`src/rtl/mbist_mux_pkg.sv`:
```
// rtl/mbist_mux_pkg.sv - shared types, state codes and helpers for the MBIST mux/demux
package mbist_mux_pkg;

  localparam int MAX_READ_LAT = 4;
  localparam int TAG_SEL_W    = 8;

  localparam logic [1:0] S_IDLE  = 2'd0;
  localparam logic [1:0] S_RUN   = 2'd1;
  localparam logic [1:0] S_DRAIN = 2'd2;

  typedef struct packed {
    logic [TAG_SEL_W-1:0] sel;
    logic                 is_read;
  } tag_t;

  function automatic int clog2(input int v);
    int r;
    r = 0;
    for (int i = 0; i < 31; i++) begin
      if ((1 << i) < v) r = i + 1;
    end
    return r;
  endfunction

endpackage

```
`src/rtl/mbist_lat_pipe.sv`:
```
// rtl/mbist_lat_pipe.sv - shift register carrying read tags alongside the memory latency
module mbist_lat_pipe
  import mbist_mux_pkg::*;
#(
  parameter int DEPTH = 2
) (
  input  logic clk,
  input  logic rst_n,
  input  tag_t i_tag,
  output tag_t o_tag
);

  tag_t r_stage [DEPTH];

  always_ff @(posedge clk) begin
    if (!rst_n) begin
      for (int i = 0; i < DEPTH; i++) r_stage[i] <= '0;
    end else begin
      r_stage[0] <= i_tag;
      for (int i = 1; i < DEPTH; i++) r_stage[i] <= r_stage[i-1];
    end
  end

  assign o_tag = r_stage[DEPTH-1];

endmodule

```
`src/rtl/mbist_mux_demux_pipe.sv`:
```
// rtl/mbist_mux_demux_pipe.sv - routes one MBIST controller to NUM_MEM memories with read return
module mbist_mux_demux_pipe
  import mbist_mux_pkg::*;
#(
  parameter int DATA_WIDTH = 64,
  parameter int ADDR_WIDTH = 16,
  parameter int NUM_MEM    = 8,
  parameter int SEL_WIDTH  = 4,
  parameter int READ_LAT   = 1
) (
  input  logic                          clk,
  input  logic                          rst_n,
  input  logic [SEL_WIDTH-1:0]          memory_sel,
  input  logic                          req_valid,
  output logic                          req_ready,
  input  logic                          write_read_mbist,
  input  logic [DATA_WIDTH-1:0]         wdata_mbist,
  input  logic [ADDR_WIDTH-1:0]         address_mbist,
  output logic [DATA_WIDTH-1:0]         rdata_mbist,
  output logic                          rdata_valid,
  output logic                          sel_err,
  output logic [NUM_MEM-1:0]            mem_ce,
  output logic                          mem_we,
  output logic [ADDR_WIDTH-1:0]         mem_addr,
  output logic [DATA_WIDTH-1:0]         mem_wdata,
  input  logic [NUM_MEM*DATA_WIDTH-1:0] mem_rdata
);

  localparam int LAT   = (READ_LAT > MAX_READ_LAT) ? MAX_READ_LAT : ((READ_LAT < 1) ? 1 : READ_LAT);
  localparam int DEPTH = LAT + 1;
  localparam int CNT_W = clog2(LAT + 3);

  logic                  r_rst_done;
  logic [1:0]            r_state;
  logic [SEL_WIDTH-1:0]  r_cur_sel;
  logic [CNT_W-1:0]      r_cnt;
  logic [CNT_W-1:0]      w_cnt_next;
  logic                  w_sel_diff;
  logic                  w_accept;
  logic                  w_rd_accept;
  logic                  w_in_range;
  logic                  w_gen;
  tag_t                  w_tag_in;
  tag_t                  w_tag_out;
  logic [DATA_WIDTH-1:0] w_rdata_sel;
  logic [NUM_MEM-1:0]    w_ce_next;

  assign w_sel_diff  = (memory_sel != r_cur_sel);
  assign w_in_range  = ({1'b0, memory_sel} < (SEL_WIDTH+1)'(NUM_MEM));
  assign w_accept    = req_valid && req_ready;
  assign w_rd_accept = w_accept && !write_read_mbist;
  assign w_gen       = w_tag_out.is_read;
  assign w_cnt_next  = r_cnt + CNT_W'(w_rd_accept) - CNT_W'(w_gen);

  // Ready drops combinationally so a select change never slips in under live reads.
  always_comb begin
    req_ready = 1'b0;
    case (r_state)
      S_IDLE:  req_ready = 1'b1;
      S_RUN:   req_ready = !(req_valid && w_sel_diff);
      default: req_ready = 1'b0;
    endcase
    req_ready = req_ready && r_rst_done;
  end

  always_comb begin
    w_tag_in.sel     = w_rd_accept ? TAG_SEL_W'(memory_sel) : '0;
    w_tag_in.is_read = w_rd_accept;
  end

  // Out-of-range selects match no channel: no chip enable, zero read data.
  always_comb begin
    w_ce_next = '0;
    for (int k = 0; k < NUM_MEM; k++) begin
      if (w_accept && (memory_sel == SEL_WIDTH'(k))) w_ce_next[k] = 1'b1;
    end
  end

  always_comb begin
    w_rdata_sel = '0;
    for (int k = 0; k < NUM_MEM; k++) begin
      if (w_tag_out.sel == TAG_SEL_W'(k)) w_rdata_sel = mem_rdata[k*DATA_WIDTH +: DATA_WIDTH];
    end
  end

  mbist_lat_pipe #(
    .DEPTH (DEPTH)
  ) u_lat_pipe (
    .clk   (clk),
    .rst_n (rst_n),
    .i_tag (w_tag_in),
    .o_tag (w_tag_out)
  );

  always_ff @(posedge clk) begin
    if (!rst_n) begin
      r_rst_done  <= 1'b0;
      r_state     <= S_IDLE;
      r_cur_sel   <= '0;
      r_cnt       <= '0;
      mem_ce      <= '0;
      mem_we      <= 1'b0;
      mem_addr    <= '0;
      mem_wdata   <= '0;
      rdata_valid <= 1'b0;
      rdata_mbist <= '0;
      sel_err     <= 1'b0;
    end else begin
      r_rst_done  <= 1'b1;
      r_cnt       <= w_cnt_next;
      mem_ce      <= w_ce_next;
      rdata_valid <= w_gen;
      if (w_accept) begin
        mem_we    <= write_read_mbist;
        mem_addr  <= address_mbist;
        mem_wdata <= wdata_mbist;
      end
      if (w_accept && !w_in_range) sel_err <= 1'b1;
      if (w_gen) rdata_mbist <= w_rdata_sel;
      case (r_state)
        S_IDLE: begin
          if (w_accept)    r_cur_sel <= memory_sel;
          if (w_rd_accept) r_state   <= S_RUN;
        end
        S_RUN: begin
          if (w_cnt_next == '0)             r_state <= S_IDLE;
          else if (req_valid && w_sel_diff) r_state <= S_DRAIN;
        end
        S_DRAIN: begin
          if (w_cnt_next == '0) r_state <= S_IDLE;
        end
        default: r_state <= S_IDLE;
      endcase
    end
  end

endmodule

```
`config.mk`:
```
export PLATFORM = asap7
export DESIGN_NAME = mbist_mux_demux_pipe
export DESIGN_NICKNAME = d
export VERILOG_FILES = /design/src/rtl/mbist_mux_pkg.sv /design/src/rtl/mbist_lat_pipe.sv /design/src/rtl/mbist_mux_demux_pipe.sv
export SDC_FILE = /design/constraint.sdc
export NUM_CORES = 1
export LEC_CHECK = 0
export CORE_AREA = 1 1 25 25.2
export CORNER = BC
export DETAILED_ROUTE_END_ITERATION = 6
export DIE_AREA = 0 0 26 26.2
export DONT_BUFFER_PORTS = 1
export PLACE_DENSITY = 0.44
export SLEW_MARGIN = 10
export SYNTH_ARGS = -nofsm -noshare
export SYNTH_HDL_FRONTEND = slang
export SYNTH_SLANG_ARGS = --single-unit
```
`constraint.sdc`:
```
# times in ps, capacitances in fF
create_clock -name clk -period 590 [get_ports clk]
set_input_delay 29.5 -clock clk [delete_from_list [all_inputs] [get_ports clk]]
set_output_delay 29.5 -clock clk [all_outputs]
set_load 3 [all_outputs]
```
### Word level (Yosys, flattened, before mapping)

Memory sizes are Yosys's and may differ from the RTL's.
Index checks and enable logic that the tools add are counted.

* flip-flop bits (word level): 164
* memory bits (writable): 18
* input bits: 600
* output and inout bits: 156
* word-level logic and storage cells: 86
* memories kept: 1

Memories
* u_lat_pipe.r_stage: words 2, width 9, read ports 2, clocked after memory_dff 0, wr ports 2, line mbist_lat_pipe.sv:13 `tag_t r_stage [DEPTH];`

* add/sub/neg operators: 2
* order comparisons: 1
* equal/unequal tests: 20
* muxes and demuxes: 27
* bitwise gates (word level): 2
* reduce and logical (&&, ||, !) cells: 22

Operators with widths (count)
* 2-to-1 mux 64 bit: 8
* == test 8 x 3 -> 1 bit (second input constant): 4
* 2-to-1 mux 9 bit: 2
* == test 4 x 3 -> 1 bit (second input constant): 4
* == test 8 x 2 -> 1 bit (second input constant): 2
* logical AND 1 bit: 13
* 2-to-1 mux 1 bit: 10
* == test 4 x 2 -> 1 bit (second input constant): 2
* == test 8 x 1 -> 1 bit (second input constant): 1
* zero test 8 bit: 1
* 2-to-1 mux 2 bit: 4
* one-hot mux 2 bit (3 select lines): 1
* == test 4 x 1 -> 1 bit (second input constant): 1
* zero test 2 bit: 2
* zero test 4 bit: 1
* < comparator 4 bit (second input constant): 1
* 2-to-1 mux 4 bit: 1
* inequality test 2 bit (second input constant): 2
* inequality test 4 bit: 1
* zero test 1 bit: 3
* inequality test 3 bit (second input constant): 1
* AND reduction 3 bit: 1
* adder 2 x 1 -> 2 bit: 1
* == test 2 x 1 -> 1 bit (second input constant): 1
* 5 further kinds: 6

### Logic depth before layout (Yosys ltp)

Gate-level depths: netlist (run 1).

* depth in word-level cells: 12
* gate-level depth with buffers: 9
* gate-level depth less buffers: 6

### By module

From an unflattened synthesis (run 1), not the netlist that was laid out.

* cell total of the unflattened synthesis: 1205
* area, all modules: 151.297 um^2

By module, submodules not included
* mbist_mux_demux_pipe: times used 1, cells an instance 1140, area an instance 142.038 um^2, sequential area each 47.822 um^2
* mbist_lat_pipe: times used 1, cells an instance 65, area an instance 9.258 um^2, sequential area each 5.249 um^2

### Worst setup path before layout (run 1)

OpenSTA, ideal clock, no wires.

* path type: register -> register
* start: memory u_lat_pipe.r_stage[0][11] (netlist bit)
* end: register rdata_mbist[51]
* setup time: 10.1 ps
* arrival time: 206.9 ps
* required time: 579.9 ps
* slack: 373.0 ps
* cell stages (with the launch flop): 9
* path buffers: 2
* clock period less this slack: 217.0 ps
* cell sequence: DFFHQNx1 > NOR2x2 > AND3x1 > BUFx3 > BUFx2 > AO22x1 > AO221x1 > OR3x1 > OA211x2

RTL lines
* start, declared: line mbist_lat_pipe.sv:13
* end signal, assigned: line mbist_mux_demux_pipe.sv:119 `if (w_gen) rdata_mbist <= w_rdata_sel;`
* end, declared: line mbist_mux_demux_pipe.sv:19 `output logic [DATA_WIDTH-1:0] rdata_mbist,`

==> results.py, run 1 <==
metrics = {
    "outcome": {
        "outcome": "finished, violations left",
        "violations": "max-slew violations",
    },
    "flow_run": {
        "maxCapViolations": 0,
    },
    "clock_tree": {
        "htreeDepth": 4,
        "clk_latency_ps": 66,
        "clk_pin_slew_ps": 13,
        "cts.sinks": 174,
        "root_buffer": "BUFx8",
        "cts_max_path_buffers": 2,
        "cts_tree": "done",
        "cts_inserted_buffers": 17,
    },
    "timing": {
        "skew_ps": 8.03,
        "slew_viol_final": 13,
        "rsz0062_at_grt": "false",
        "period_share": 0.584,
        "tns_ps": 0,
        "relSlewSlack": -0.0289,
        "hold_viol_final": 0,
        "fmax_mhz": 2900,
        "period_minus_slack_ps": 345,
        "worstMarginPinSlew_ps": 329,
        "setup-violations-final": 0,
    },
    "worst_setup_path": {
        "setup.worst_path.end_class": "flip-flop",
        "crit_family": "simple AND/OR/NAND/NOR gates",
        "required_ps": 646,
        "crit_type": "reg2reg",
        "slowest_stage": "AO222x2",
        "worst-path-buf-inv": 1,
        "critical_path.cell_chain": "AND2x4 -> AND3x1 -> BUFx3 -> AO222x2 -> OR3x1 -> OA211x2",
        "start_kind": "flip-flop",
        "arrival_ps": 401,
        "critPathMaxFanout": 49,
        "max_stage_delay_ps": 62,
    },
    "power": {
        "irDropWorstVdd_mv": 2.13,
        "power_density_nw_per_um2": 7200,
        "p_clk_frac": 0.464,
        "power_mw": 1.17,
        "leakage_nw": 108,
        "switching_share": 0.285,
        "switchingPower_mw": 0.334,
        "p_comb_frac": 0.128,
        "p_int_mw": 0.839,
        "p_seq_frac": 0.408,
    },
    "die": {
        "die_area_sq_um": 681,
        "die_x_microns": 26,
        "fp.dieH_microns": 26.2,
        "start_util": 0.245,
        "coreArea_sq_um": 575,
        "ios": 756,
        "core.rowCount": 89,
    },
    "yosys": {
        "syn-num-nets": 1694,
        "syn_area_sq_um": 141,
        "ys_seq_elements": 174,
        "yosysWarnings": 1,
        "netlist_instances": 1094,
        "ys_seq_area_frac": 0.360,
        "ys_types": 31,
        "avgSynthCellArea_sq_um": 0.129,
    },
    "placed_design": {
        "portBuffers": 0,
        "place_hpwl_mm": 4.82,
        "placed_area_sq_um": 137,
        "gp_congestion": 0.624,
        "dpl.cell_count": 1167,
    },
    "cells_and_area": {
        "layout_commonest_cell": "BUFx2",
        "fin_nets": 1820,
        "fin_cells": 1411,
        "drive_gt1_frac": 0.472,
        "area_delta_synth_final_pct": 15.7,
        "final_cell_mix": "BUFx2, INVx1, DFFHQNx1",
        "utilization": 0.284,
        "design_area_sq_um": 163,
        "antenna_cells": 0,
    },
    "detailed_routing": {
        "wire_per_inst_microns": 4.62,
        "drc_errors": 0,
        "vias": 12900,
        "avgViaCountPerCell": 9.12,
        "drt_iter0_drc": 554,
        "dr.pass1.iters": 7,
        "drt_wl_total_mm": 6.52,
        "antenna_left": 0,
    },
    "grt": {
        "grt_pass1_vias": 11700,
        "grt_max_degree": 123,
        "grtUsageTotal": 0.110,
        "grt_pass1_wl_mm": 8.58,
        "overflow": 0,
    },
    "min_path": {
        "hp-class": "in2reg",
    },
}
-- cell type report --
class / count / area [sq um]
Fill cell: 2426 / 412
Multi-Input combinational cell: 635 / 73.4
Sequential cell: 174 / 50.8
Timing Repair Buffer: 218 / 16.6
Inverter: 174 / 7.63
Clock buffer: 17 / 5.31
Tap cell: 178 / 5.19
Clock inverter: 15 / 4.16
-- worst min-delay path, cell delays in order --
cell     delay (ps)
BUFx2            11
OR2x2            15
OA211x2          23
-- power by group through the flow --
| stage | logic [mW] | clock network, mW | registers (mW) |
|---|---|---|---|
| after floorplan | 0.114 | 0 | 0.491 |
| after global placement | 0.115 | 0 | 0.492 |
| after detailed placement | 0.115 | 0 | 0.492 |
| after CTS | 0.148 | 0.556 | 0.479 |
| after global routing | 0.155 | 0.570 | 0.479 |
| final | 0.150 | 0.545 | 0.479 |
-- per-stage QoR --
step / setup slack (ps) / hold slack [ps]
after floorplan: 373 / 20.3
after global placement: 259 / 31.6
after detailed placement: 254 / 31.3
after CTS: 251 / 0.109
after global routing: 238 / 0.141
final: 245 / 4.53
-- logic make-up after synthesis --
logic type,Yosys count,synth area share
AO/OA/AOI/OAI,418,0.376
flip-flops,174,0.360
buffers and inverters,285,0.119
AND/OR/NAND/NOR,206,0.132
XOR/XNOR,11,0.0129
-- registers in the layout, summed over array words and instances, names as in the netlist --
register and cells:
rdata_mbist 64, r_cnt 2, r_state 2, r_cur_sel 4
rdata_valid 1, u_lat_pipe.r_stage 10, sel_err 1, r_rst_done 1
mem_we 1, mem_ce 8, mem_wdata 64, mem_addr 16
-- cells in the mapped netlist (all sizes together) --
| cell type | n | area, sq um |
|---|---|---|
| AND2 | 17 | 1.55 |
| AND3 | 17 | 1.50 |
| AND4 | 15 | 1.60 |
| AO21 | 70 | 6.14 |
| AO22 | 56 | 7.35 |
| AO221 | 58 | 8.46 |
| AO222 | 64 | 11.2 |
| AO32 | 16 | 1.87 |
| AOI21 | 1 | 0.117 |
| BUF | 111 | 9.11 |
| DFFHQN | 174 | 50.7 |
| INV | 174 | 7.61 |
| NAND2 | 7 | 0.612 |
| NOR2 | 1 | 0.146 |
| OA21 | 1 | 0.102 |
| OA211 | 151 | 17.6 |
| OAI21 | 1 | 0.117 |
| OR2 | 80 | 7.00 |
| OR3 | 61 | 5.38 |
| OR4 | 8 | 0.816 |
| XNOR2 | 6 | 1.02 |
| XOR2 | 5 | 0.802 |
-- layer usage --
metal  vias up  track usage  wire [microns]
M7           -            0               0
M6           4      0.00165              11
M5          12       0.0848             875
M4         503        0.102            1340
M3        1457        0.175            2400
M2        6550        0.192            1900
M1        4342            -               -
-- final timing paths --
kind	cells past startpoint	from	slack (ps)	end
worst max-delay path	6	u_lat_pipe.r_stage[0][13]	245	rdata_mbist[44]
worst max register to register	6	u_lat_pipe.r_stage[0][13]	245	rdata_mbist[44]
worst min register to register	2	u_lat_pipe.r_stage[0][1]	42	u_lat_pipe.r_stage[0][10]
worst min-delay path	3	wdata_mbist[62]	5	mem_wdata[62]
-- repair_timing --
item,CTS,global route
setup buffers,0,0
endpoints found under the setup margin,0,0
hold endpoints to repair,122,3
hold buffers,207,3
No activity file was read; power rests on OpenSTA's default activity.
==> inputs of run 2 (changes only) <==
--- a/config.mk
+++ b/config.mk
@@ -5,12 +5,12 @@
 export SDC_FILE = /design/constraint.sdc
 export NUM_CORES = 1
 export LEC_CHECK = 0
-export CORE_AREA = 1 1 25 25.2
+export CORE_AREA = 1 1 24.7 24.9
 export CORNER = BC
 export DETAILED_ROUTE_END_ITERATION = 6
-export DIE_AREA = 0 0 26 26.2
+export DIE_AREA = 0 0 25.7 25.9
 export DONT_BUFFER_PORTS = 1
-export PLACE_DENSITY = 0.44
+export PLACE_DENSITY = 0.46
 export SLEW_MARGIN = 10
 export SYNTH_ARGS = -nofsm -noshare
 export SYNTH_HDL_FRONTEND = slang
==> constraint.sdc (replaced) <==
# times in ps, capacitances in fF
create_clock -name clk -period 300 [get_ports clk]
set_input_delay 15 -clock clk [delete_from_list [all_inputs] [get_ports clk]]
set_output_delay 15 -clock clk [all_outputs]
set_load 3 [all_outputs]
==> run 2 against run 1 <==
Net effect: the flow now finishes without violations; fmax is 18% higher; non-clock buffer count increased by 296; worst hold slack got worse by 3.2 ps; final cell count is 21% higher; via count is 11% higher; critical path depth up 3; clock power increased by 110%; setup slack got worse by 240 ps; critical endpoint is now rdata_mbist[55]; largest cell class unchanged.
==> results.py, run 2 (synthesis gave the netlist of run 1 again) <==
metrics = {
    "outcome": {
        "outcome": "finished clean",
    },
    "timing": {
        "rsz0062_at_grt": "false",
        "tns_ps": 0,
        "fmax_mhz": 3410,
        "slew_viol_final": 0,
        "hold_viol_final": 0,
        "setup_ws_ps": 7.05,
        "relSlewSlack": 0.318,
        "period_minus_slack_ps": 293,
        "period_share": 0.976,
        "skew_ps": 16.2,
        "setup-violations-final": 0,
        "worstMarginPinSlew_ps": 218,
    },
    "clock_tree": {
        "root_buffer": "BUFx8",
        "cts_max_path_buffers": 2,
        "post-cts-setup-buffers": 0,
        "clk_pin_slew_ps": 13,
        "htreeDepth": 4,
        "cts.sinks": 174,
        "cts_inserted_buffers": 17,
        "cts_tree": "done",
        "clk_latency_ps": 70,
    },
    "flow_run": {
        "maxCapViolations": 0,
    },
    "die": {
        "start_util": 0.251,
        "fp.dieH_microns": 25.9,
        "ios": 756,
        "coreArea_sq_um": 562,
        "die_area_sq_um": 666,
        "die_x_microns": 25.7,
        "core.rowCount": 88,
    },
    "power": {
        "power_density_nw_per_um2": 13100,
        "irDropWorstVdd_mv": 4.51,
        "power_mw": 2.43,
        "leakage_nw": 131,
    },
    "placed_design": {
        "placed_area_sq_um": 140,
        "gp_congestion": 0.643,
        "place_hpwl_mm": 4.92,
        "portBuffers": 0,
        "post-place-ws_ps": 42.0,
        "dpl.cell_count": 1189,
    },
    "cells_and_area": {
        "fin_nets": 2116,
        "drive_gt1_frac": 0.574,
        "area_delta_synth_final_pct": 31.7,
        "layout_commonest_cell": "BUFx2",
        "fillers": 2483,
        "final_cell_mix": "BUFx2, INVx1, DFFHQNx1",
        "design_area_sq_um": 185,
        "fin_cells": 1705,
        "seq_area_sq_um": 50.8,
        "antenna_cells": 0,
        "multi_input_area_sq_um": 73.4,
        "largestRegisters": "mem_wdata (64), rdata_mbist (64), mem_addr (16)",
    },
    "worst_setup_path": {
        "crit_family": "compound AO/OA/AOI/OAI gates",
        "slowest_stage": "DFFHQNx1",
        "max_stage_delay_ps": 48,
        "critPathMaxFanout": 46,
        "start_kind": "flip-flop",
        "arrival_ps": 353,
        "regToRegSetupSlack_ps": 7,
        "required_ps": 360,
        "setup.worst_path.end_class": "flip-flop",
        "worst-path-buf-inv": 3,
        "crit_type": "reg2reg",
        "crit_path_frequent_cell": "BUFx2",
        "critical_path.cell_chain": "AND2x4 -> AND3x2 -> BUFx6f -> AO22x1 -> AO221x1 -> OR3x1 -> BUFx2 -> OA211x2 -> BUFx2",
    },
    "detailed_routing": {
        "avgViaCountPerCell": 8.38,
        "dr.pass1.iters": 4,
        "drt_iter0_drc": 552,
        "vias": 14300,
        "wire_per_inst_microns": 3.90,
        "antenna_left": 0,
        "drt_wl_total_mm": 6.64,
        "drc_errors": 0,
    },
    "grt": {
        "gr-usage-m2": 0.198,
        "grt_use_m4": 0.104,
        "grt_max_degree": 164,
        "grt_pass1_vias": 12000,
        "overflow": 0,
        "grtUsagem3": 0.185,
        "grtUsageTotal": 0.113,
        "grt_pass1_wl_mm": 8.71,
        "grt_busiest_layer": "M2",
    },
    "min_path": {
        "hp-class": "in2reg",
    },
}
==> run 2: changes by cell type in the layout (fill, tap and decap cells not counted), sizes merged <==
cell     delta
BUF       +297
CKINVDC     -1
==> run 2: final cells by class <==
class,count,share of cell area
Clock buffer,18,0.0310
Clock inverter,14,0.0220
Inverter,174,0.0411
Multi-Input combinational cell,635,0.396
Sequential cell,174,0.274
Tap cell,176,0.0277
Timing Repair Buffer,514,0.209
==> run 2: layer usage <==
| metal | up-vias | routed length [microns] | share of wire |
|---|---|---|---|
| M3 | 1589 | 2610 | 0.39 |
| M1 | 4936 | - | - |
| M6 | 6 | 13 | 0.0020 |
| M4 | 507 | 1240 | 0.19 |
| M5 | 18 | 796 | 0.12 |
| M2 | 7224 | 1990 | 0.30 |
| M7 | - | 0 | 0 |
==> run 2: power breakdown <==
part	total (mW)	internal (mW)	switching, mW
combinational	0.355	0.191	0.164
sequential	0.942	0.926	0.0156
clock	1.14	0.624	0.512
==> run 2: worst reg2reg max path: cells and delay by family, from the launching register on <==
kind            cells  stage delay, ps
compound gates      3             125
buf+inv             3              44
flops               1              48
simple gates        3              74
==> run 2: timing repair <==
item                       4_1_cts  5_1_grt
hold endpoints to repair       174       74
hold buffers                   245      239
setup endpoints to repair        0        0
==> run 2: worst paths after layout <==
check,from,endpoint,depth (start not counted)
worst min register to register,u_lat_pipe.r_stage[0][0],u_lat_pipe.r_stage[0][9],2
worst min-delay path,mem_rdata[96],rdata_mbist[32],4
worst max-delay path,u_lat_pipe.r_stage[0][13],rdata_mbist[55],9
worst max register to register,u_lat_pipe.r_stage[0][13],rdata_mbist[55],9
==> run 2: through the flow <==
step	utilization	hold slack, ps
after floorplan	-	5.80
after CTS	0.299	-24.8
after global placement	0.250	16.3
after global routing	0.330	0.156
after detailed placement	0.250	13.8
final	0.330	1.38
==> inputs of run 3 (changes only) <==
--- a/config.mk
+++ b/config.mk
@@ -5,13 +5,15 @@
 export SDC_FILE = /design/constraint.sdc
 export NUM_CORES = 1
 export LEC_CHECK = 0
-export CORE_AREA = 1 1 24.7 24.9
+export CORE_AREA = 1 1 24.9 25.1
 export CORNER = BC
 export DETAILED_ROUTE_END_ITERATION = 6
-export DIE_AREA = 0 0 25.7 25.9
+export DIE_AREA = 0 0 25.9 26.1
 export DONT_BUFFER_PORTS = 1
-export PLACE_DENSITY = 0.46
+export PLACE_DENSITY = 0.48
 export SLEW_MARGIN = 10
 export SYNTH_ARGS = -nofsm -noshare
 export SYNTH_HDL_FRONTEND = slang
+export SYNTH_HIERARCHICAL = 1
+export SYNTH_MINIMUM_KEEP_SIZE = 0
 export SYNTH_SLANG_ARGS = --single-unit
==> run 3 against run 2 <==
Net effect: setup slack got worse by 4.8 ps; cell area increased by 7.6%; clock power about the same; core utilization increased by 2.2 points; synthesized cell count increased by 10%; combinational power increased by 21%; register-to-register slack got worse by 5 ps; critical path type unchanged; largest cell class unchanged.
==> results.py, run 3 <==
metrics = {
    "detailed_routing": {
        "vias": 15400,
        "avgViaCountPerCell": 8.24,
        "wire_per_inst_microns": 3.64,
        "dr.pass1.iters": 5,
        "drt_wl_total_mm": 6.80,
        "drt_iter0_drc": 649,
        "route.m4.wl_mm": 1.36,
        "wl_m3_mm": 2.61,
        "wl_m2_mm": 2.02,
        "drc_errors": 0,
        "antenna_left": 0,
    },
    "die": {
        "ios": 756,
        "start_util": 0.267,
        "coreArea_sq_um": 567,
        "die_x_microns": 25.9,
        "core.rowCount": 88,
        "die_area_sq_um": 676,
        "fp.dieH_microns": 26.1,
    },
    "power": {
        "p_int_mw": 1.78,
        "switchingPower_mw": 0.750,
        "p_seq_frac": 0.388,
        "leakage_nw": 138,
        "switching_share": 0.296,
        "irDropWorstVdd_mv": 4.70,
        "power_density_nw_per_um2": 12700,
        "p_comb_frac": 0.169,
        "p_clk_frac": 0.443,
    },
    "min_path": {
        "hp-class": "in2reg",
        "min_path_cells": 5,
        "whs_endpoint": "rdata_mbist[51]",
        "worstHoldStart": "mem_rdata[435]",
    },
    "placed_design": {
        "post-place-ws_ps": 32.2,
        "portBuffers": 0,
        "gp_congestion": 0.639,
        "place_hpwl_mm": 5.04,
        "dpl.cell_count": 1295,
    },
    "worst_setup_path": {
        "r2r-start": "u_lat_pipe/r_stage[0][10]",
        "max_stage_delay_ps": 46,
        "crit_type": "reg2reg",
        "critical_path.cell_chain": "INVx1 -> INVx2 -> AND5x1 -> BUFx6f -> AO222x2 -> BUFx2 -> OR3x1 -> BUFx2 -> OA211x2 -> BUFx2",
        "crit_path_frequent_cell": "BUFx2",
        "arrival_ps": 361,
        "required_ps": 364,
        "setup.worst_path.end_class": "flip-flop",
        "slowest_stage": "AND5x1",
        "start_kind": "flip-flop",
        "worstReg2RegEnd": "rdata_mbist[60]",
        "critPathMaxFanout": 21,
        "regToRegSetupSlack_ps": 2,
        "r2r_cells": 10,
    },
    "clock_tree": {
        "hold_buffers": 267,
        "cts_tree": "done",
        "clk_pin_slew_ps": 16,
        "post-cts-setup-buffers": 0,
        "cts_max_path_buffers": 2,
        "cts_inserted_buffers": 17,
        "htreeDepth": 4,
        "cts.sinks": 182,
        "root_buffer": "BUFx8",
        "clk_latency_ps": 74,
    },
    "timing": {
        "skew_ps": 18.7,
        "whs_ps": 3.30,
        "relSlewSlack": 0.461,
        "slew_viol_final": 0,
        "period_minus_slack_ps": 298,
        "worstMarginPinSlew_ps": 172,
        "setup-violations-final": 0,
        "tns_ps": 0,
        "hold_viol_final": 0,
        "rsz0062_at_grt": "false",
        "setup_ws_ps": 2.30,
        "period_share": 0.992,
        "fmax_mhz": 3360,
    },
    "yosys": {
        "netlist_top_cells_count": "INVx1, DFFHQNx1, OA211x2",
        "syn_area_sq_um": 151,
        "ys_types": 38,
        "avgSynthCellArea_sq_um": 0.126,
        "yosysMostFrequentCell": "INVx1",
        "ys_seq_area_frac": 0.351,
        "netlist_instances": 1205,
        "netlist.area_leader.share": 0.351,
        "synth_area_leaders": "DFFHQNx1, OA211x2, AO221x1",
        "yosysWarnings": 33,
        "ys_seq_elements": 182,
        "synth_ff_type": "DFFHQNx1",
        "async_reset_ff_frac": 0,
        "yosys.area.top_type": "DFFHQNx1",
    },
    "cells_and_area": {
        "fin_cells": 1871,
        "layout_commonest_cell": "BUFx2",
        "area_delta_synth_final_pct": 31.9,
        "fin_nets": 2282,
        "drive_gt1_frac": 0.569,
        "fillers": 2571,
        "final_cell_mix": "BUFx2, INVx1, DFFHQNx1",
        "antenna_cells": 0,
        "largestRegisters": "mem_wdata (64), rdata_mbist (64), u_lat_pipe/r_stage (18)",
    },
    "outcome": {
        "outcome": "finished clean",
    },
    "grt": {
        "grt_pass1_vias": 12700,
        "grt_max_degree": 153,
        "grtUsageTotal": 0.111,
        "grt_pass1_wl_mm": 8.77,
        "overflow": 0,
    },
    "flow_run": {
        "maxCapViolations": 0,
    },
}
## run 3: final cells by class
cell class                 count  area [sq um]  share of cell area
sequential                   182          53.1               0.266
timing repair buffer         578          43.4               0.217
clock inverter                15          4.33              0.0217
inverter                     213          9.42              0.0472
clock buffer                  17          5.31              0.0266
tap                          176          5.13              0.0257
tie                            4         0.175            0.000877
multi-input combinational    686          78.8               0.395
## run 3: layer usage
metal,global-route usage,vias to the layer above
M3,0.181,1819
M1,-,5373
M4,0.0989,561
M5,0.0723,20
M7,0,-
M6,0.00266,8
M2,0.205,7639
## run 3: metrics by stage
stage	power (mW)	area [sq um]	utilization
2_1_floorplan	1.28	151	-
5_1_grt	2.60	200	0.352
4_1_cts	2.48	179	0.316
3_3_place_gp	1.28	150	0.265
6_report	2.53	200	0.352
3_5_place_dp	1.28	150	0.265
## run 3: how the worst max path moves through the flow
stage	cells past startpoint	start	end	slack, ps
final	10	u_lat_pipe/r_stage[0][10]	rdata_mbist[60]	2
after global routing	10	u_lat_pipe/r_stage[0][10]	rdata_mbist[60]	0.08
after CTS	9	u_lat_pipe/r_stage[0][10]	rdata_mbist[3]	20
after detailed placement	8	u_lat_pipe/r_stage[0][11]	rdata_mbist[10]	32
after global placement	7	u_lat_pipe/r_stage[0][10]	rdata_mbist[12]	34
after floorplan	10	u_lat_pipe/r_stage[0][17]	rdata_mbist[20]	78
## run 3: cell families (layout without fill, tap and decap cells)
group,count (synthesis),count (layout),share of synthesized area
xor+xnor,11,11,0.0119
compound gates,446,446,0.366
simple gates,229,229,0.143
buf+inv,336,823,0.128
flops,182,182,0.351
other cells,1,4,0.000289
## run 3: power by group through the flow
stage / Clock (mW) / Sequential (mW) / Combinational (mW)
6_report: 1.12 / 0.982 / 0.429
5_1_grt: 1.17 / 0.982 / 0.443
4_1_cts: 1.14 / 0.983 / 0.357
3_5_place_dp: 0 / 1.01 / 0.271
3_3_place_gp: 0 / 1.01 / 0.271
2_1_floorplan: 0 / 1.01 / 0.267
## run 3: worst max-delay path: cells and delay by family (launching register included)
kind / cells / cell delay, ps
buffers and inverters: 6 / 128
AND/OR/NAND/NOR: 2 / 64
AO/OA/AOI/OAI: 2 / 60
flip-flops: 1 / 35
